This run uses the ASAP7 PDK with modified .lib files. The gates' delay, capacitance and power values were changed, so the results differ from those of the original ASAP7. The other PDK files (.lef, .gds, wire RC) are unchanged.

--- src/rtl/mem_addr_gen.sv ---
// mem_addr_gen: registered memory-address generator with vector selects and acked bursts
// Ports: clk_i clock; rst_ni async active-low reset; sel_i source select; data_{0,1,5,6}_i sources;
//        start_i/burst_len_i request; mem_ack_i/abort_i burst control;
//        addr_out_o, addr_valid_o, busy_o, done_o, illegal_sel_o status.
module mem_addr_gen #(
   parameter int WIDTH    = 32,
   parameter int VEC_BASE = 253,
   parameter int STEP     = 4,
   parameter int LEN_W    = 4
) (
   input  logic             clk_i,
   input  logic             rst_ni,
   input  logic [2:0]       sel_i,
   input  logic [WIDTH-1:0] data_0_i,
   input  logic [WIDTH-1:0] data_1_i,
   input  logic [WIDTH-1:0] data_5_i,
   input  logic [WIDTH-1:0] data_6_i,
   input  logic             start_i,
   input  logic [LEN_W-1:0] burst_len_i,
   input  logic             mem_ack_i,
   input  logic             abort_i,
   output logic [WIDTH-1:0] addr_out_o,
   output logic             addr_valid_o,
   output logic             busy_o,
   output logic             done_o,
   output logic             illegal_sel_o
);
   typedef enum logic {IDLE, BURST} state_e;
   state_e state_q, state_d;
   logic [WIDTH-1:0] addr_q, addr_d, src;
   logic [LEN_W-1:0] beats_q, beats_d;
   logic valid_q, valid_d, done_q, done_d, ill_q, ill_d, is_vec;
   assign is_vec = sel_i inside {3'd2, 3'd3, 3'd4};
   // sel 2..4 map onto consecutive vector addresses; sel 7 never reaches addr_d
   assign src = sel_i == 3'd0 ? data_0_i :
                sel_i == 3'd1 ? data_1_i :
                sel_i == 3'd5 ? data_5_i :
                sel_i == 3'd6 ? data_6_i :
                WIDTH'(VEC_BASE) + WIDTH'(sel_i - 3'd2);
   always_comb begin
      state_d = state_q;
      addr_d  = addr_q;
      beats_d = beats_q;
      valid_d = valid_q;
      done_d  = 1'b0;
      ill_d   = 1'b0;
      if (state_q == IDLE) begin
         if (start_i && sel_i == 3'd7) ill_d = 1'b1;
         else if (start_i) begin
            state_d = BURST;
            addr_d  = src;
            valid_d = 1'b1;
            // vectors are single-beat; a zero length still means one beat
            beats_d = (is_vec || burst_len_i == '0) ? '0 : burst_len_i - LEN_W'(1);
         end
      end else if (abort_i) begin
         state_d = IDLE;
         valid_d = 1'b0;
      end else if (mem_ack_i) begin
         if (beats_q == '0) begin
            state_d = IDLE;
            valid_d = 1'b0;
            done_d  = 1'b1;
         end else begin
            addr_d  = addr_q + WIDTH'(STEP);
            beats_d = beats_q - LEN_W'(1);
         end
      end
   end
   always_ff @(posedge clk_i or negedge rst_ni) begin
      if (!rst_ni) begin
         state_q <= IDLE;
         addr_q  <= '0;
         beats_q <= '0;
         valid_q <= 1'b0;
         done_q  <= 1'b0;
         ill_q   <= 1'b0;
      end else begin
         state_q <= state_d;
         addr_q  <= addr_d;
         beats_q <= beats_d;
         valid_q <= valid_d;
         done_q  <= done_d;
         ill_q   <= ill_d;
      end
   end
   assign addr_out_o    = addr_q;
   assign addr_valid_o  = valid_q;
   assign busy_o        = state_q == BURST;
   assign done_o        = done_q;
   assign illegal_sel_o = ill_q;
endmodule

--- config.mk ---
export PLATFORM = asap7
export DESIGN_NAME = mem_addr_gen
export DESIGN_NICKNAME = d
export VERILOG_FILES = /design/src/rtl/mem_addr_gen.sv
export SDC_FILE = /design/constraint.sdc
export NUM_CORES = 1
export LEC_CHECK = 0
export BUFFER_PORTS_ARGS = -buffer_cell BUFx2_ASAP7_75t_R
export CORE_MARGIN = 1
export CORE_UTILIZATION = 35
export CORNER = TC
export CTS_BUF_LIST = BUFx8_ASAP7_75t_R
export DETAILED_ROUTE_END_ITERATION = 6
export PLACE_DENSITY_LB_ADDON = 0.05
export SLEW_MARGIN = 0
export SYNTH_ARGS = -nofsm -noshare
export SYNTH_HDL_FRONTEND = slang
export SYNTH_SLANG_ARGS = --single-unit
export TC_NLDM_LIB_FILES = /design/modified/asap7sc7p5t_AO_RVT_TT_nldm_211120.lib /design/modified/asap7sc7p5t_INVBUF_RVT_TT_nldm_220122.lib /design/modified/asap7sc7p5t_OA_RVT_TT_nldm_211120.lib /design/modified/asap7sc7p5t_SIMPLE_RVT_TT_nldm_211120.lib /design/modified/asap7sc7p5t_SEQ_RVT_TT_nldm_220123.lib
--- constraint.sdc ---
# times in ps, capacitances in fF
create_clock -name clk_i -period 285 [get_ports clk_i]
set_input_delay 28.5 -clock clk_i [delete_from_list [all_inputs] [get_ports clk_i]]
set_output_delay 28.5 -clock clk_i [all_outputs]
set_load 2 [all_outputs]
--- asap7_excerpts/config.mk ---
# Excerpt of asap7/config.mk
# A value set with ?= is a default, which the design's own settings replace.
export DONT_USE_CELLS          = *x1p*_ASAP7* *xp*_ASAP7*
export DONT_USE_CELLS          += SDF* ICG*
export PLACE_DENSITY ?= 0.60
export MIN_ROUTING_LAYER       ?= M2
export MIN_CLK_ROUTING_LAYER   ?= M4
export MAX_ROUTING_LAYER       ?= M7
--- asap7_excerpts/tech.lef ---
# Excerpt of asap7/lef/asap7_tech_1x_201209.lef
LAYER M2
  TYPE ROUTING ;
  DIRECTION HORIZONTAL ;
  WIDTH 0.018 ;
  PITCH 0.045 0.036 ;
END M2
LAYER M3
  TYPE ROUTING ;
  DIRECTION VERTICAL ;
  PITCH 0.036 ;
  WIDTH 0.018 ;
END M3
LAYER M4
  TYPE ROUTING ;
  DIRECTION HORIZONTAL ;
  PITCH 0.048 ;
  WIDTH 0.024 ;
END M4
LAYER M5
  TYPE ROUTING ;
  DIRECTION VERTICAL ;
  PITCH 0.048 ;
  WIDTH 0.024 ;
END M5
LAYER M6
  TYPE ROUTING ;
  DIRECTION HORIZONTAL ;
  PITCH 0.064 ;
  WIDTH 0.032 ;
END M6
LAYER M7
  TYPE ROUTING ;
  DIRECTION VERTICAL ;
  PITCH 0.064 ;
  WIDTH 0.032 ;
  TYPE ROUTING ;
  DIRECTION VERTICAL ;
END M7
# Excerpt of asap7/lef/asap7sc7p5t_28_R_1x_220121a.lef
SITE asap7sc7p5t
  CLASS CORE ;
  SIZE 0.054 BY 0.270 ;
END asap7sc7p5t
--- asap7_excerpts/setRC.tcl ---
# Excerpt of asap7/setRC.tcl
# kohm/um and fF/um, for estimates until the routed wires are extracted.
set_layer_rc -layer M2 -resistance 4.62311E-02 -capacitance 1.84542E-01
set_layer_rc -layer M3 -resistance 3.63251E-02 -capacitance 1.53955E-01
set_layer_rc -layer M4 -resistance 2.03083E-02 -capacitance 1.89434E-01
set_layer_rc -layer M5 -resistance 1.93005E-02 -capacitance 1.71593E-01
set_layer_rc -layer M6 -resistance 1.18619E-02 -capacitance 1.76146E-01
set_layer_rc -layer M7 -resistance 1.25311E-02 -capacitance 1.47030E-01
set_wire_rc -signal -resistance 3.23151E-02 -capacitance 1.73323E-01
set_wire_rc -clock -resistance 5.13971E-02 -capacitance 1.44549E-01
--- asap7_excerpts/modified/cells.lib ---
/* modified .lib (not the original values) */
/* An excerpt, not the whole library; the values are the modified ones that the flow read. Cells:
   for some kinds of gate, the type with the most instances after synthesis of run 1. Some cells of
   the worst setup path after synthesis of run 1 are included. Some of that path's arcs have their
   delay table, with only the index points near the path's slews and loads. Of an arc's conditions,
   only those that set its delay on the path are kept. Further tables are examples, with their first
   few index points only. Units and nominal conditions, the same in each file, are given once. Other
   cells, attributes and tables are omitted. */
/* /design/modified/asap7sc7p5t_AO_RVT_TT_nldm_211120.lib (modified) */
library (asap7sc7p5t_AO_RVT_TT_nldm_211120) {
  delay_model : table_lookup;
  capacitive_load_unit (1,ff);
  leakage_power_unit : "1pW";
  time_unit : "1ps";
  voltage_unit : "1V";
  input_threshold_pct_fall : 50;
  input_threshold_pct_rise : 50;
  nom_voltage : 0.7;
  output_threshold_pct_fall : 50;
  output_threshold_pct_rise : 50;
  slew_lower_threshold_pct_fall : 10;
  slew_lower_threshold_pct_rise : 10;
  slew_upper_threshold_pct_fall : 90;
  slew_upper_threshold_pct_rise : 90;
  lu_table_template (delay_template_7x7_x1) {
    variable_1 : input_net_transition;
    variable_2 : total_output_net_capacitance;
  }
  power_lut_template (power_template_7x7_x1) {
    variable_1 : input_transition_time;
    variable_2 : total_output_net_capacitance;
  }
  cell (AO21x1_ASAP7_75t_R) {
    area : 0.08748;
    leakage_power () {
      value : 220.826;
    }
    pin (Y) {
      direction : output;
      function : "(A1 * A2) + (B)";
      timing () {
        related_pin : "A1";
        timing_sense : positive_unate;
        timing_type : combinational;
        cell_rise (delay_template_7x7_x1) {
          index_1 ("5, 10");
          index_2 ("0.72, 1.44, 2.88");
          values ( \
            "11.4434, 13.6894, 17.7707", \
            "12.2038, 14.4487, 18.5263" \
          );
        }
      }
      internal_power () {
        related_pin : "B";
        when : "(!A1 * !A2)";
        rise_power (power_template_7x7_x1) {
          index_1 ("5, 10, 20");
          index_2 ("0.72, 1.44, 2.88");
          values ( \
            "0.0859112, 0.0893571, 0.0921783", \
            "0.0823752, 0.0856264, 0.0885513", \
            "0.0789106, 0.0816507, 0.0853417" \
          );
        }
      }
    }
    pin (A1) {
      direction : input;
      capacitance : 0.606067;
    }
    pin (A2) {
      direction : input;
      capacitance : 0.621322;
    }
    pin (B) {
      direction : input;
      capacitance : 0.622103;
    }
  }
}
/* /design/modified/asap7sc7p5t_INVBUF_RVT_TT_nldm_220122.lib (modified) */
library (asap7sc7p5t_INVBUF_RVT_TT_nldm_211120) {
  lu_table_template (delay_template_7x7_x1) {
    variable_1 : input_net_transition;
    variable_2 : total_output_net_capacitance;
  }
  cell (BUFx2_ASAP7_75t_R) {
    area : 0.0729;
    leakage_power () {
      value : 263.302;
    }
    pin (Y) {
      direction : output;
      function : "A";
    }
    pin (A) {
      direction : input;
      capacitance : 0.523593;
    }
  }
  cell (BUFx6f_ASAP7_75t_R) {
    area : 0.1458;
    pin (Y) {
      direction : output;
      function : "A";
      timing () {
        related_pin : "A";
        timing_sense : positive_unate;
        timing_type : combinational;
        cell_fall (delay_template_7x7_x1) {
          index_1 ("5, 10, 20");
          index_2 ("5.76, 11.52, 23.04");
          values ( \
            "10.8626, 13.1185, 17.1452", \
            "11.9617, 14.2222, 18.2551", \
            "14.0873, 16.348, 20.3713" \
          );
        }
      }
    }
    pin (A) {
      direction : input;
      capacitance : 1.17881;
    }
  }
  cell (INVx1_ASAP7_75t_R) {
    area : 0.04374;
    leakage_power () {
      value : 117.665;
    }
    pin (Y) {
      direction : output;
      function : "!A";
      timing () {
        related_pin : "A";
        timing_sense : negative_unate;
        timing_type : combinational;
        cell_rise (delay_template_7x7_x1) {
          index_1 ("5, 10");
          index_2 ("0.72, 1.44");
          values ( \
            "4.07522, 5.80634", \
            "5.13262, 6.85338" \
          );
        }
      }
    }
    pin (A) {
      direction : input;
      capacitance : 0.843102;
    }
  }
}
/* /design/modified/asap7sc7p5t_OA_RVT_TT_nldm_211120.lib (modified) */
library (asap7sc7p5t_OA_RVT_TT_nldm_211120) {
  lu_table_template (delay_template_7x7_x1) {
    variable_1 : input_net_transition;
    variable_2 : total_output_net_capacitance;
  }
  power_lut_template (power_template_7x7_x1) {
    variable_1 : input_transition_time;
    variable_2 : total_output_net_capacitance;
  }
  cell (OA211x2_ASAP7_75t_R) {
    area : 0.11664;
    pin (Y) {
      direction : output;
      function : "(A1 * B * C) + (A2 * B * C)";
      timing () {
        related_pin : "B";
        timing_sense : positive_unate;
        timing_type : combinational;
        when : "(A1 * A2 * C)";
        cell_fall (delay_template_7x7_x1) {
          index_1 ("10, 20");
          index_2 ("1.44, 2.88, 5.76");
          values ( \
            "38.6772, 42.922, 49.6317", \
            "42.1426, 46.367, 53.1221" \
          );
        }
      }
    }
    pin (A1) {
      direction : input;
      capacitance : 0.561306;
    }
    pin (A2) {
      direction : input;
      capacitance : 0.594444;
    }
    pin (B) {
      direction : input;
      capacitance : 0.452884;
    }
    pin (C) {
      direction : input;
      capacitance : 0.465122;
    }
  }
  cell (OA21x2_ASAP7_75t_R) {
    area : 0.10206;
    leakage_power () {
      value : 245.394;
    }
    pin (Y) {
      direction : output;
      function : "(A1 * B) + (A2 * B)";
      internal_power () {
        related_pin : "B";
        when : "(!A1 * A2)";
        rise_power (power_template_7x7_x1) {
          index_1 ("5, 10, 20");
          index_2 ("1.44, 2.88, 5.76");
          values ( \
            "0.120142, 0.125948, 0.131839", \
            "0.117581, 0.123212, 0.129253", \
            "0.114687, 0.117293, 0.123854" \
          );
        }
      }
    }
    pin (A1) {
      direction : input;
      capacitance : 0.637887;
    }
    pin (A2) {
      direction : input;
      capacitance : 0.672625;
    }
    pin (B) {
      direction : input;
      capacitance : 0.658552;
    }
  }
}
/* /design/modified/asap7sc7p5t_SIMPLE_RVT_TT_nldm_211120.lib (modified) */
library (asap7sc7p5t_SIMPLE_RVT_TT_nldm_211120) {
  lu_table_template (delay_template_7x7_x1) {
    variable_1 : input_net_transition;
    variable_2 : total_output_net_capacitance;
  }
  cell (AND2x2_ASAP7_75t_R) {
    area : 0.08748;
    leakage_power () {
      value : 191.726;
    }
    pin (Y) {
      direction : output;
      function : "(A * B)";
      timing () {
        related_pin : "A";
        timing_sense : positive_unate;
        timing_type : combinational;
        cell_rise (delay_template_7x7_x1) {
          index_1 ("5, 10, 20");
          index_2 ("1.44, 2.88");
          values ( \
            "12.5578, 14.8735", \
            "13.3406, 15.6493", \
            "14.8325, 17.1372" \
          );
        }
      }
    }
    pin (A) {
      direction : input;
      capacitance : 0.623491;
    }
    pin (B) {
      direction : input;
      capacitance : 0.678955;
    }
  }
  cell (NAND2x1_ASAP7_75t_R) {
    area : 0.08748;
    leakage_power () {
      value : 104.921;
    }
    pin (Y) {
      direction : output;
      function : "(!A) + (!B)";
      timing () {
        related_pin : "A";
        timing_sense : negative_unate;
        timing_type : combinational;
        cell_rise (delay_template_7x7_x1) {
          index_1 ("5, 10, 20");
          index_2 ("0.72, 1.44, 2.88");
          values ( \
            "8.50922, 10.9399, 15.6807", \
            "9.91585, 12.4263, 17.1513", \
            "12.9156, 15.3787, 20.1622" \
          );
        }
      }
    }
    pin (A) {
      direction : input;
      capacitance : 1.34665;
    }
    pin (B) {
      direction : input;
      capacitance : 1.34685;
    }
  }
  cell (NOR2x1_ASAP7_75t_R) {
    area : 0.08748;
    leakage_power () {
      value : 132.942;
    }
    pin (Y) {
      direction : output;
      function : "(!A * !B)";
      timing () {
        related_pin : "A";
        timing_sense : negative_unate;
        timing_type : combinational;
        cell_rise (delay_template_7x7_x1) {
          index_1 ("5, 10, 20");
          index_2 ("0.72, 1.44");
          values ( \
            "9.59102, 12.4904", \
            "11.1448, 14.0671", \
            "13.6119, 16.8636" \
          );
        }
      }
    }
    pin (A) {
      direction : input;
      capacitance : 1.28174;
    }
    pin (B) {
      direction : input;
      capacitance : 1.30199;
    }
  }
  cell (OR2x6_ASAP7_75t_R) {
    area : 0.17496;
    pin (Y) {
      direction : output;
      function : "(A) + (B)";
      timing () {
        related_pin : "B";
        timing_sense : positive_unate;
        timing_type : combinational;
        cell_fall (delay_template_7x7_x1) {
          index_1 ("5, 10, 20");
          index_2 ("2.88, 5.76");
          values ( \
            "20.8338, 23.137", \
            "21.9613, 24.2644", \
            "24.0851, 26.3876" \
          );
        }
      }
    }
    pin (A) {
      direction : input;
      capacitance : 0.97609;
    }
    pin (B) {
      direction : input;
      capacitance : 0.962803;
    }
  }
  cell (OR3x1_ASAP7_75t_R) {
    area : 0.08748;
    leakage_power () {
      value : 219.306;
    }
    pin (Y) {
      direction : output;
      function : "(A) + (B) + (C)";
    }
    pin (A) {
      direction : input;
      capacitance : 0.567849;
    }
    pin (B) {
      direction : input;
      capacitance : 0.53094;
    }
    pin (C) {
      direction : input;
      capacitance : 0.531214;
    }
  }
  cell (OR4x1_ASAP7_75t_R) {
    area : 0.10206;
    pin (Y) {
      direction : output;
      function : "(A) + (B) + (C) + (D)";
      timing () {
        related_pin : "D";
        timing_sense : positive_unate;
        timing_type : combinational;
        cell_fall (delay_template_7x7_x1) {
          index_1 ("10, 20");
          index_2 ("0.72, 1.44");
          values ( \
            "30.5245, 33.8117", \
            "32.0347, 35.3388" \
          );
        }
      }
    }
    pin (A) {
      direction : input;
      capacitance : 0.572328;
    }
    pin (B) {
      direction : input;
      capacitance : 0.529781;
    }
    pin (C) {
      direction : input;
      capacitance : 0.525866;
    }
    pin (D) {
      direction : input;
      capacitance : 0.544543;
    }
  }
  cell (OR5x1_ASAP7_75t_R) {
    area : 0.11664;
    pin (Y) {
      direction : output;
      function : "(A) + (B) + (C) + (D) + (E)";
      timing () {
        related_pin : "E";
        timing_sense : positive_unate;
        timing_type : combinational;
        cell_fall (delay_template_7x7_x1) {
          index_1 ("5, 10");
          index_2 ("0.72, 1.44, 2.88");
          values ( \
            "36.7968, 40.4885, 46.3561", \
            "37.6894, 41.3513, 47.2529" \
          );
        }
      }
    }
    pin (A) {
      direction : input;
      capacitance : 0.495995;
    }
    pin (B) {
      direction : input;
      capacitance : 0.45088;
    }
    pin (C) {
      direction : input;
      capacitance : 0.449286;
    }
    pin (D) {
      direction : input;
      capacitance : 0.449891;
    }
    pin (E) {
      direction : input;
      capacitance : 0.485706;
    }
  }
  cell (TIEHIx1_ASAP7_75t_R) {
    area : 0.04374;
    leakage_power () {
      value : 2.19208;
    }
    pin (H) {
      direction : output;
      function : "1";
    }
  }
  cell (XNOR2x2_ASAP7_75t_R) {
    area : 0.16038;
    leakage_power () {
      value : 366.632;
    }
    pin (Y) {
      direction : output;
      function : "(A * B) + (!A * !B)";
      timing () {
        related_pin : "A";
        timing_sense : positive_unate;
        timing_type : combinational;
        when : "B";
        cell_rise (delay_template_7x7_x1) {
          index_1 ("5, 10, 20");
          index_2 ("1.44, 2.88, 5.76");
          values ( \
            "21.6738, 25.3315, 31.6131", \
            "22.8165, 26.4738, 32.7566", \
            "25.0416, 28.6868, 34.9462" \
          );
        }
      }
    }
    pin (A) {
      direction : input;
      capacitance : 1.26445;
    }
    pin (B) {
      direction : input;
      capacitance : 1.22245;
    }
  }
}
/* /design/modified/asap7sc7p5t_SEQ_RVT_TT_nldm_220123.lib (modified) */
library (asap7sc7p5t_SEQ_RVT_TT_nldm_220123) {
  lu_table_template (delay_template_7x7) {
    variable_1 : input_net_transition;
    variable_2 : total_output_net_capacitance;
  }
  power_lut_template (passive_power_template_7x1) {
    variable_1 : input_transition_time;
  }
  cell (DFFASRHQNx1_ASAP7_75t_R) {
    area : 0.37908;
    leakage_power () {
      value : 528.056;
    }
    pin (QN) {
      direction : output;
      function : "IQN";
      timing () {
        related_pin : "CLK";
        timing_sense : non_unate;
        timing_type : rising_edge;
        cell_fall (delay_template_7x7) {
          index_1 ("5, 10, 20");
          index_2 ("2.88, 5.76, 11.52");
          values ( \
            "58.478, 70.1614, 88.9662", \
            "59.9825, 71.6658, 90.4748", \
            "62.9064, 74.5918, 93.4023" \
          );
        }
      }
    }
    pin (CLK) {
      direction : input;
      capacitance : 0.638801;
      internal_power () {
        when : "(!D * !RESETN * !SETN * !QN)";
        rise_power (passive_power_template_7x1) {
          index_1 ("5, 10");
          values ( \
            "0.19759, 0.19544" \
          );
        }
      }
    }
    pin (D) {
      direction : input;
      capacitance : 0.775117;
    }
    pin (RESETN) {
      direction : input;
      capacitance : 1.02091;
    }
    pin (SETN) {
      direction : input;
      capacitance : 1.48964;
    }
    ff (IQN,IQNN) {
      clear : "!SETN";
      clocked_on : "CLK";
      next_state : "!D";
      preset : "!RESETN";
    }
  }
}
The following results are with the modified .lib, not the original.
; ---- The excerpt's cells in the synthesized netlist of run 1
[synth_cell_usage]
columns = cell_type, count, area_um2
row1 = AO21x1, 59, 5.161
row2 = INVx1, 51, 2.231
row3 = DFFASRHQNx1, 40, 15.163
row4 = BUFx2, 34, 2.479
row5 = OA21x2, 28, 2.858
row6 = AND2x2, 22, 1.925
row7 = OR3x1, 20, 1.750
row8 = OR4x1, 18, 1.837
row9 = NAND2x1, 13, 1.137
row10 = OA211x2, 11, 1.283
row11 = NOR2x1, 10, 0.875
row12 = OR5x1, 4, 0.467
row13 = BUFx6f, 2, 0.292
row14 = OR2x6, 1, 0.175
row15 = XNOR2x2, 1, 0.160
row16 = TIEHIx1, 1, 0.044
row17 = other types (17), 120, 14.930
row18 = all cells, 435, 52.765

; ---- Cell delays on the worst setup path before layout of run 1
; OpenSTA, ideal clock, no wires.
[synth_launch]
path_kind = register to register
launch_clk_at_ps = 0.0
[synth_arcs]
columns = cell_type, pins, edge_in_out, in_slew_ps, load_cap_fF, arc_delay_ps, out_arrival_ps
row1 = DFFASRHQNx1, CLK -> QN, rise -> fall, 0.0, 3.97, 61.4, 61.4
row2 = OR4x1, A -> Y, fall -> fall, 39.2, 1.18, 34.8, 96.2
row3 = BUFx6f, A -> Y, fall -> fall, 14.2, 6.90, 13.3, 109.5
row4 = OR5x1, E -> Y, fall -> fall, 7.5, 1.18, 39.6, 149.1
row5 = BUFx6f, A -> Y, fall -> fall, 16.0, 7.35, 13.9, 163.0
row6 = OR2x6, B -> Y, fall -> fall, 7.9, 4.08, 22.4, 185.4
row7 = OR4x1, A -> Y, fall -> fall, 10.4, 1.39, 29.5, 214.9
row8 = OR4x1, D -> Y, fall -> fall, 15.3, 0.45, 30.1, 245.0
row9 = OA211x2, B -> Y, fall -> fall, 10.0, 0.77, 36.7, 281.7
[synth_path_end]
arrival_ps = 281.7
required_ps = 277.7
path_slack_ps = -3.9

The following results are with the modified .lib, not the original.
==> reports/metrics.csv, run 1 <==
stage;metric;value;unit
cts;cts_setup_buffers;0;
synth;synth_area_leaders;DFFASRHQNx1 (29%), AO21x1 (9.8%), AO221x1 (5.8%), OA21x2 (5.4%), BUFx2 (4.7%);
global_route;grt_max_degree;41;
route;vias;5521;
cts;numCtsBuffers;5;
global_route;grt_pass1_vias;5140;
sta;layout_setup_ws;10.88;ps
critical_path;critPathRequiredTime;309;ps
sta;setup_violations;0;
power_and_ir_drop;leakagePower;93.56;nW
global_route;grt_pass1_wl;2811;um
route;ant_nets;0;
cts;cts_tree;done;
power_and_ir_drop;p_int;0.4588;mW
power_and_ir_drop;switchingPower;0.4836;mW
cells_and_area;ff_latch_area;15.16;um2
sta;max_freq;3648;MHz
critical_path;critPathLaunchType;flop;
cts;clk_transition_reported_paths;12;ps
route;dr.pass1.iters;4;
cells_and_area;multiInputGateArea;32.56;um2
cts;clock-root-buffer;BUFx8;
route;drt_wl_total;1857;um
cts;clock_sinks;40;
cts;cts.path.max_buffers;2;
sta;slew_headroom;0.4792;
critical_path;r2r_slack;11;ps
power_and_ir_drop;switching_share;0.5131;
power_and_ir_drop;power_density;13240;nW/um2
place;place_ws;11.77;ps
place;dp_hpwl;1432;um
synth;yosysSeqAreaShare;0.2874;
worst_hold_path;hp-class;in -> reg;
floorplan;rows;45;
power_and_ir_drop;power_frac_seq;0.276;
route;drcViolationCount;0;
cells_and_area;nFillCells;872;
power_and_ir_drop;irDropWorstVdd;3.240;mV
route;avgRoutedWirePerCell;2.496;um
place;port_buffers;175;
synth;yosys.area.top_type;DFFASRHQNx1;
status;status;complete, no violations;
power_and_ir_drop;pwr-share-clk;0.122;
route;drtIter0Drc;109;
floorplan;core;148.3;um2
sta;post-route-period-util;0.9618;
critical_path;critPathKind;reg -> reg;
floorplan;initial_core_util;0.3558;
floorplan;die_h;14.28;um
cells_and_area;diodes;0;
sta;fin_worst_skew;2.339;ps
synth;netlist.area_leader.share;0.2874;
cells_and_area;final_nets;793;
route;via_per_inst;7.421;
synth;syn_area;52.77;um2
cells_and_area;finalCoreUtilization;0.4801;
cts;ctsResizeCount;0;
sta;layout_min_cycle_time;274.1;ps
critical_path;critPathMaxFanout;9;
job;maxCapViolations;0;
synth;syn_inst;435;
synth;ys_ff_latch;40;
cts;htree_num_levels;2;
global_route;grt_usage;0.1086;
sta;slew_violations;0;
sta;fin_tns_setup;0;ps
synth;synth_warnings;1;
place;place_congestion;0.5706;
cells_and_area;drive_gt1_frac;0.4633;
power_and_ir_drop;comb_power_share;0.602;
floorplan;dieArea;203.9;um2
sta;hold_viol_final;0;
critical_path;worstPathArrival;298;ps
critical_path;critPathCaptureType;flop;
global_route;gr-total-overflow;0;
floorplan;io_pins;176;
cells_and_area;areaGrowthSynthToFinish;34.93;%
synth;ys_types;33;
synth;syn_area_per_cell;0.1213;um2
cts;clock_latency;30;ps
sta;rsz0062_at_grt;no;
cts;cts_hold_buffers;0;
floorplan;die_w;14.28;um
sta;worst_slew_pin_slew;166.7;ps
## registers in the layout, indices dropped and copies added (netlist names)
signal and cells:
busy_o 1, addr_out_o 32, done_o 1, beats_q 4
addr_valid_o 1, illegal_sel_o 1
## cell usage after synthesis, drive strengths merged
cell,count
OR3,20
NOR2,10
AND3,10
OAI21,15
OR4,19
NOR3,1
NAND2,13
OA22,2
OA21,28
BUF,36
AO21,59
AND2,22
AO33,2
OR2,12
INV,51
AND5,2
AOI21,6
OR5,4
XNOR2,1
OA222,1
AO32,18
DFFASRHQN,40
TIEHI,1
OA33,1
AO22,14
AO222,6
AND4,3
OA211,11
AOI22,6
AO221,21
## power groups by stage
stage | sequential [mW] | clock (mW) | combinational [mW]
finish | 0.260 | 0.115 | 0.567
global route | 0.265 | 0.123 | 0.596
CTS | 0.260 | 0.117 | 0.568
detailed placement | 0.261 | 0 | 0.566
global placement | 0.261 | 0 | 0.564
floorplan | 0.278 | 0 | 0.367
## path summary, 6_finish.rpt
path / end / start / depth (start not counted)
max in group asynchronous: addr_out_o[6] / rst_ni / 1
max reg2reg: addr_out_o[26] / addr_out_o[4] / 7
min reg2reg: addr_valid_o / addr_valid_o / 1
min in group asynchronous: beats_q[2] / rst_ni / 1
max: addr_out_o[26] / addr_out_o[4] / 7
min: illegal_sel_o / start_i / 2
## per-layer routing
| metal | vias up | routed length (um) | GRT usage |
|---|---|---|---|
| M7 | - | 0 | 0 |
| M6 | 0 | 0 | 0 |
| M3 | 411 | 824 | 0.1985 |
| M4 | 91 | 232 | 0.05029 |
| M5 | 0 | 78 | 0.03228 |
| M1 | 2036 | - | - |
| M2 | 2983 | 721 | 0.2518 |
## critical path: stages, from the launching register on
cell         delay, ps
DFFASRHQNx1         53
OR4x1               37
OR5x1               41
BUFx6f              14
OR2x6               23
OR4x1               31
OR4x1               31
OA211x2             37
## final cells by class
type                       instances  area share
timing repair buffer             208      0.2222
tap                               90     0.03686
multi-input combinational        307      0.4573
sequential                        40      0.2130
clock inverter                     3    0.002458
inverter                          51     0.03133
clock buffer                       5     0.01229
tie                               40     0.02458
## cells in the final DEF (no fill, tap or decap), types with 13 or more instances in the layout
cell / count
AND2x2: 22
AO21x1: 59
AO221x1: 21
AO22x1: 14
AO32x1: 18
BUFx2: 175
BUFx3: 30
DFFASRHQNx1: 40
INVx1: 51
NAND2x1: 13
OA21x2: 28
OAI21x1: 15
OR3x1: 20
OR4x1: 18
TIEHIx1: 40
## metrics by stage
step	total power, mW	area, um2	std cells	hold WS (ps)
2_1_floorplan	0.6453	54.47	474	10.09
3_3_place_gp	0.8247	70.14	736	40.58
3_5_place_dp	0.8278	70.14	736	41.39
4_1_cts	0.9448	71.19	744	8.236
5_1_grt	0.9835	71.19	744	6.520
6_report	0.9425	71.19	744	7.889
## kinds of logic (layout without fill, tap and decap cells)
family,count (synthesis),count (layout),synth area share
simple gates,116,116,0.2050
buf+inv,87,267,0.09478
compound gates,190,190,0.4090
xor+xnor,1,1,0.003040
other cells,1,40,0.0008290
flops,40,40,0.2874
(Power assumes the default switching activity.)
==> run 2: changes to the inputs <==
--- a/config.mk
+++ b/config.mk
@@ -7,11 +7,13 @@
 export LEC_CHECK = 0
 export BUFFER_PORTS_ARGS = -buffer_cell BUFx2_ASAP7_75t_R
 export CORE_MARGIN = 1
-export CORE_UTILIZATION = 35
+export CORE_UTILIZATION = 24
 export CORNER = TC
 export CTS_BUF_LIST = BUFx8_ASAP7_75t_R
+export CTS_CLUSTER_SIZE = 8
 export DETAILED_ROUTE_END_ITERATION = 6
 export PLACE_DENSITY_LB_ADDON = 0.05
+export RECOVER_POWER = 100
 export SLEW_MARGIN = 0
 export SYNTH_ARGS = -nofsm -noshare
 export SYNTH_HDL_FRONTEND = slang
The following results are with the modified .lib, not the original.
==> run 2 against run 1 <==
  * Register-to-register slack barely moved
  * Sequential cell count did not move
  * Non-clock buffer count rose by 6
  * Via count fell by 0.67%
  * Worst hold slack got worse by 0.55 ps
  * Count of clock-buffer cells in the layout did not move
  * First-iteration DRC count rose by 1.8%
  * Maximum frequency rose by 0.19%
  * Critical path type unchanged
  * Largest cell class unchanged
==> reports/metrics.csv, run 2 (synthesis results as in run 1) <==
stage;metric;value;unit
cts;cts.path.max_buffers;2;
cts;numCtsBuffers;5;
power_and_ir_drop;power_density;13230;nW/um2
critical_path;crit_path_end;addr_out_o[26];
sta;fin_tns_setup;0;ps
cts;clk_transition_reported_paths;12;ps
sta;setup_violations;0;
route;dr.pass1.iters;3;
cells_and_area;postLayoutCellArea;71.91;um2
floorplan;initial_core_util;0.2446;
place;place_area;71.25;um2
floorplan;core;215.7;um2
global_route;grt_pass1_vias;5320;
cells_and_area;fin_cells;768;
place;place_ws;10.95;ps
status;status;complete, no violations;
sta;slew_headroom;0.5155;
sta;slew_violations;0;
global_route;grt_max_degree;41;
critical_path;critPathMaxFanout;9;
global_route;grt_usage;0.08885;
power_and_ir_drop;irDropWorstVdd;3.336;mV
route;drcViolationCount;0;
cells_and_area;layout_commonest_cell;BUFx2;
cells_and_area;areaGrowthSynthToFinish;36.28;%
floorplan;rows;54;
critical_path;worstPathArrival;299;ps
cts;cts_hold_buffers;0;
route;drt_wl_total;2096;um
cts;cts_tree;done;
route;ant_nets;0;
cts;cts_setup_buffers;0;
cells_and_area;final_nets;799;
critical_path;r2r_slack;11;ps
cells_and_area;drive_gt1_frac;0.4682;
power_and_ir_drop;leakagePower;93.20;nW
cts;clock_latency;30;ps
critical_path;critPathRequiredTime;310;ps
sta;post-route-period-util;0.9600;
worst_hold_path;hp-class;in -> reg;
global_route;grt_pass1_wl;3087;um
sta;fin_worst_skew;2.253;ps
cts;ctsResizeCount;0;
place;port_buffers;175;
global_route;gr-total-overflow;0;
sta;rsz0062_at_grt;no;
cells_and_area;largest_register_ffs;32;
critical_path;cp-startpoint;addr_out_o[4];
critical_path;r2r_start;addr_out_o[4];
critical_path;r2r_end;addr_out_o[26];
cts;clock_sinks;40;
sta;worst_slew_pin_slew;155.1;ps
route;via_per_inst;7.141;
sta;layout_min_cycle_time;273.6;ps
place;place_congestion;0.5655;
route;avgRoutedWirePerCell;2.729;um
floorplan;dieArea;283.1;um2
floorplan;die_h;16.83;um
cts;clock-root-buffer;BUFx8;
place;dpl.cell_count;760;
sta;hold_viol_final;0;
cts;htree_num_levels;2;
critical_path;r2r_cells;7;
route;vias;5484;
sta;max_freq;3655;MHz
floorplan;io_pins;176;
critical_path;critPathCaptureType;flop;
cells_and_area;final_cell_mix;BUFx2 (201), AO21x1 (59), INVx1 (51);
critical_path;critPathLaunchType;flop;
cells_and_area;diodes;0;
power_and_ir_drop;p_total;0.9514;mW
job;maxCapViolations;0;
floorplan;die_w;16.83;um
sta;layout_setup_ws;11.40;ps
critical_path;critPathKind;reg -> reg;
place;dp_hpwl;1624;um
route;drtIter0Drc;111;
==> run 2: cell count changes in the layout (fill, tap and decap cells not counted) <==
cell / previous run / this run
BUFx2: 175 / 201
INVx2: 3 / 1
INVx4: 0 / 1
BUFx3: 30 / 10
INVx3: 0 / 1
==> run 2: worst min-delay path by stage <==
stage	from	end	depth (start not counted)
finish	start_i	illegal_sel_o	2
global route	start_i	illegal_sel_o	2
CTS	start_i	illegal_sel_o	2
detailed placement	start_i	illegal_sel_o	2
global placement	start_i	illegal_sel_o	2
floorplan	rst_ni	addr_out_o[0]	0
==> run 2: layer usage <==
layer,wire length [um],vias to the layer above,global-route usage
M3,907,380,0.1632
M5,89,0,0.02382
M6,0,0,0
M2,902,2968,0.2134
M7,0,-,0
M1,-,2048,-
M4,196,88,0.03532
==> run 2: metrics by stage <==
stage          hold WS, ps    util
2_1_floorplan        10.09       -
3_3_place_gp         40.38  0.3303
3_5_place_dp         40.76  0.3303
4_1_cts              6.057  0.3354
5_1_grt              5.396  0.3333
6_report             7.336  0.3333
==> run 2: where the power goes <==
part | switching (mW) | internal [mW] | total (mW)
Combinational | 0.362 | 0.216 | 0.578
Sequential | 0.0542 | 0.196 | 0.250
Clock | 0.0806 | 0.0432 | 0.124
==> run 2: final cells by class <==
cell class | instances | area [um2]
timing repair buffer | 214 | 15.97
tap | 108 | 3.149
fill | 1144 | 143.8
clock inverter | 3 | 0.2187
sequential | 40 | 15.16
inverter | 51 | 2.231
clock buffer | 5 | 0.8748
tie | 40 | 1.750
multi-input combinational | 307 | 32.56
==> run 2: critical path: stages (launching register included) <==
cell,delay [ps]
DFFASRHQNx1,52
OR4x1,36
OR5x1,42
BUFx6f,14
OR2x6,24
OR4x1,30
OR4x1,31
OA211x2,38
==> run 3: changes to the inputs <==
--- a/config.mk
+++ b/config.mk
@@ -5,11 +5,13 @@
 export SDC_FILE = /design/constraint.sdc
 export NUM_CORES = 1
 export LEC_CHECK = 0
+export ABC_AREA = 1
 export BUFFER_PORTS_ARGS = -buffer_cell BUFx2_ASAP7_75t_R
 export CORE_MARGIN = 1
 export CORE_UTILIZATION = 24
 export CORNER = TC
 export CTS_BUF_LIST = BUFx8_ASAP7_75t_R
+export CTS_CLUSTER_DIAMETER = 25
 export CTS_CLUSTER_SIZE = 8
 export DETAILED_ROUTE_END_ITERATION = 6
 export PLACE_DENSITY_LB_ADDON = 0.05
The following results are with the modified .lib, not the original.
==> run 3 against run 2 <==
  * Worst hold slack worse by 0.34 ps
  * Maximum frequency is 11% higher
  * Total power is 22% higher
  * Area after synthesis increased by 21%
  * Sequential cell count did not move
  * Clock skew is 0.12 ps higher
  * Combinational power grew 32%
  * Non-clock buffer count down 32
==> reports/metrics.csv, run 3 <==
stage;metric;value;unit
synth;synth.most_common_cell;INVx1;
critical_path;cp-startpoint;beats_q[0];
route;drcViolationCount;0;
route;vias;5641;
sta;rsz0062_at_grt;no;
cells_and_area;drive_gt1_frac;0.4146;
floorplan;die_h;18.30;um
floorplan;rows;60;
cts;clk_transition_reported_paths;13;ps
synth;syn_inst;554;
synth;ys_types;34;
floorplan;initial_core_util;0.2422;
critical_path;cpLargestDelayFamily;flip-flops;
route;drtIter0Drc;54;
cells_and_area;diodes;0;
synth;synth_ff_type;DFFASRHQNx1;
route;drt_wl_total;2069;um
power_and_ir_drop;pwr-share-clk;0.108;
route;wl_m2;854;um
cts;ctsResizeCount;0;
floorplan;core;263.3;um2
cells_and_area;finalCoreUtilization;0.3056;
sta;fin_tns_setup;0;ps
critical_path;max_stage_delay;67;ps
power_and_ir_drop;comb_power_share;0.654;
critical_path;crit_slowest_cell;DFFASRHQNx1;
power_and_ir_drop;leakagePower;99.42;nW
critical_path;critPathMostFrequentCell;INVx1;
power_and_ir_drop;power_density;14480;nW/um2
sta;slew_violations;0;
worst_hold_path;hp-class;in -> reg;
power_and_ir_drop;p_int;0.5082;mW
cts;htree_num_levels;2;
critical_path;critPathMaxFanout;20;
route;wl_m4;219;um
synth;synth_area_leaders;DFFASRHQNx1 (24%), AOI21x1 (13%), AND2x2 (12%), AOI22x1 (8.5%), INVx1 (6.9%);
floorplan;die_w;18.30;um
cells_and_area;layout_commonest_cell;BUFx2;
route;avgRoutedWirePerCell;2.365;um
global_route;grt_usage;0.07411;
power_and_ir_drop;switching_share;0.5637;
job;maxCapViolations;0;
floorplan;dieArea;335.0;um2
sta;slew_headroom;0.5081;
power_and_ir_drop;switchingPower;0.6566;mW
cts;numCtsBuffers;5;
cts;cts.path.max_buffers;2;
power_and_ir_drop;power_frac_seq;0.237;
sta;worst_slew_pin_slew;157.4;ps
critical_path;critPathLaunchType;flop;
critical_path;critPathRequiredTime;299;ps
place;port_buffers;175;
cells_and_area;final_cell_mix;BUFx2 (177), INVx1 (105), AND2x2 (85);
place;place_ws;60.05;ps
route;ant_nets;0;
cells_and_area;largest_register_ffs;32;
critical_path;r2r_start;beats_q[0];
sta;setup_violations;0;
sta;hold_viol_final;0;
power_and_ir_drop;irDropWorstVdd;4.217;mV
sta;layout_min_cycle_time;247.4;ps
global_route;grt_max_degree;49;
synth;yosysSeqAreaShare;0.2377;
sta;hold_ws;6.996;ps
cells_and_area;final_nets;894;
route;wl_m3;904;um
synth;syn_area;63.79;um2
status;status;complete, no violations;
critical_path;critPathKind;reg -> reg;
sta;layout_setup_ws;37.64;ps
cts;clock_latency;31;ps
cells_and_area;areaGrowthSynthToFinish;26.15;%
critical_path;path_cells;AND2x2 -> AND3x1 -> INVx1 -> AOI21x1 -> INVx1 -> OA21x2 -> AOI22x1;
critical_path;worstPathArrival;261;ps
floorplan;io_pins;176;
sta;fin_worst_skew;2.377;ps
route;dr.pass1.iters;3;
synth;synth_common_cells;INVx1 (100), AND2x2 (85), AOI21x1 (70);
synth;ys_ff_latch;40;
synth;netlist.area_leader.share;0.2377;
cts;cts_tree;done;
cts;cts_setup_buffers;0;
cts;clock-root-buffer;BUFx8;
place;dp_hpwl;1687;um
worst_hold_path;hp-start;start_i;
power_and_ir_drop;p_total;1.165;mW
cts;clock_sinks;40;
place;place_congestion;0.5557;
route;via_per_inst;6.447;
synth;synthArstFlopShare;1.000;
sta;post-route-period-util;0.8679;
global_route;grt_pass1_vias;5466;
synth;yosys.area.top_type;DFFASRHQNx1;
global_route;gr-total-overflow;0;
critical_path;cp_num_buf_inv;2;
global_route;grt_pass1_wl;3099;um
synth;synth_warnings;1;
critical_path;critPathCaptureType;flop;
sta;max_freq;4043;MHz
synth;syn_area_per_cell;0.1151;um2
cts;cts_hold_buffers;0;
-- run 3: cell count changes in the layout (fill, tap and decap cells not counted), moves of 13 or more --
cell     delta
AOI21x1    +64
AND2x2     +63
INVx1      +54
AO21x1     -35
AND3x1     +31
AOI22x1    +31
BUFx2      -24
AO221x1    -20
OR4x1      -18
AO22x1     -13
OR3x1      -13
-- run 3: power groups by stage --
stage          Sequential, mW  Combinational [mW]  Clock (mW)
6_report                0.276               0.762       0.126
2_1_floorplan           0.273               0.613           0
3_3_place_gp            0.281               0.773           0
3_5_place_dp            0.281               0.775           0
4_1_cts                 0.279               0.777       0.130
5_1_grt                 0.283               0.814       0.135
-- run 3: per-stage QoR --
step / cells / instance area (um2)
6_report: 875 / 80.47
5_1_grt: 875 / 80.47
4_1_cts: 875 / 80.63
3_5_place_dp: 867 / 79.53
3_3_place_gp: 867 / 79.53
2_1_floorplan: 593 / 65.49
-- run 3: path summary, 6_finish.rpt --
kind	end	slack, ps	cells after the start
max	addr_out_o[17]	38	7
min reg2reg	addr_out_o[14]	50	1
min	illegal_sel_o	7	2
min in group asynchronous	done_o	21	1
max in group asynchronous	addr_out_o[14]	230	1
max reg2reg	addr_out_o[17]	38	7
-- run 3: area by class of cell --
class                           count  area, um2
Tap cell                          120      3.499
Clock inverter                      3     0.2187
Sequential cell                    40      15.16
Tie cell                           40      1.750
Inverter                          107      4.709
Timing Repair Buffer              182      13.40
Fill cell                        1366      182.8
Multi-Input combinational cell    378      40.85
Clock buffer                        5     0.8748
-- run 3: worst reg2reg max path: stages, from the launching register on --
cell and delay, ps:
DFFASRHQNx1 67, AND2x2 23, AND3x1 21, INVx1 8, AOI21x1 11, INVx1 44, OA21x2 47, AOI22x1 10
-- run 3: layer usage --
layer / vias to the layer above / share of wire / track usage
M1: 2228 / - / -
M2: 3019 / 0.41 / 0.1673
M3: 304 / 0.44 / 0.1335
M4: 90 / 0.11 / 0.04243
M5: 0 / 0.043 / 0.02287
M6: 0 / 0 / 0
M7: - / 0 / 0
-- run 3: cells by family after synthesis --
kind of cell	count (synthesis)	share of synthesized area
AO/OA/AOI/OAI	189	0.3730
AND/OR/NAND/NOR	187	0.2633
buffers and inverters	135	0.1202
flip-flops	40	0.2377
XOR/XNOR	2	0.005029
other	1	0.0006857
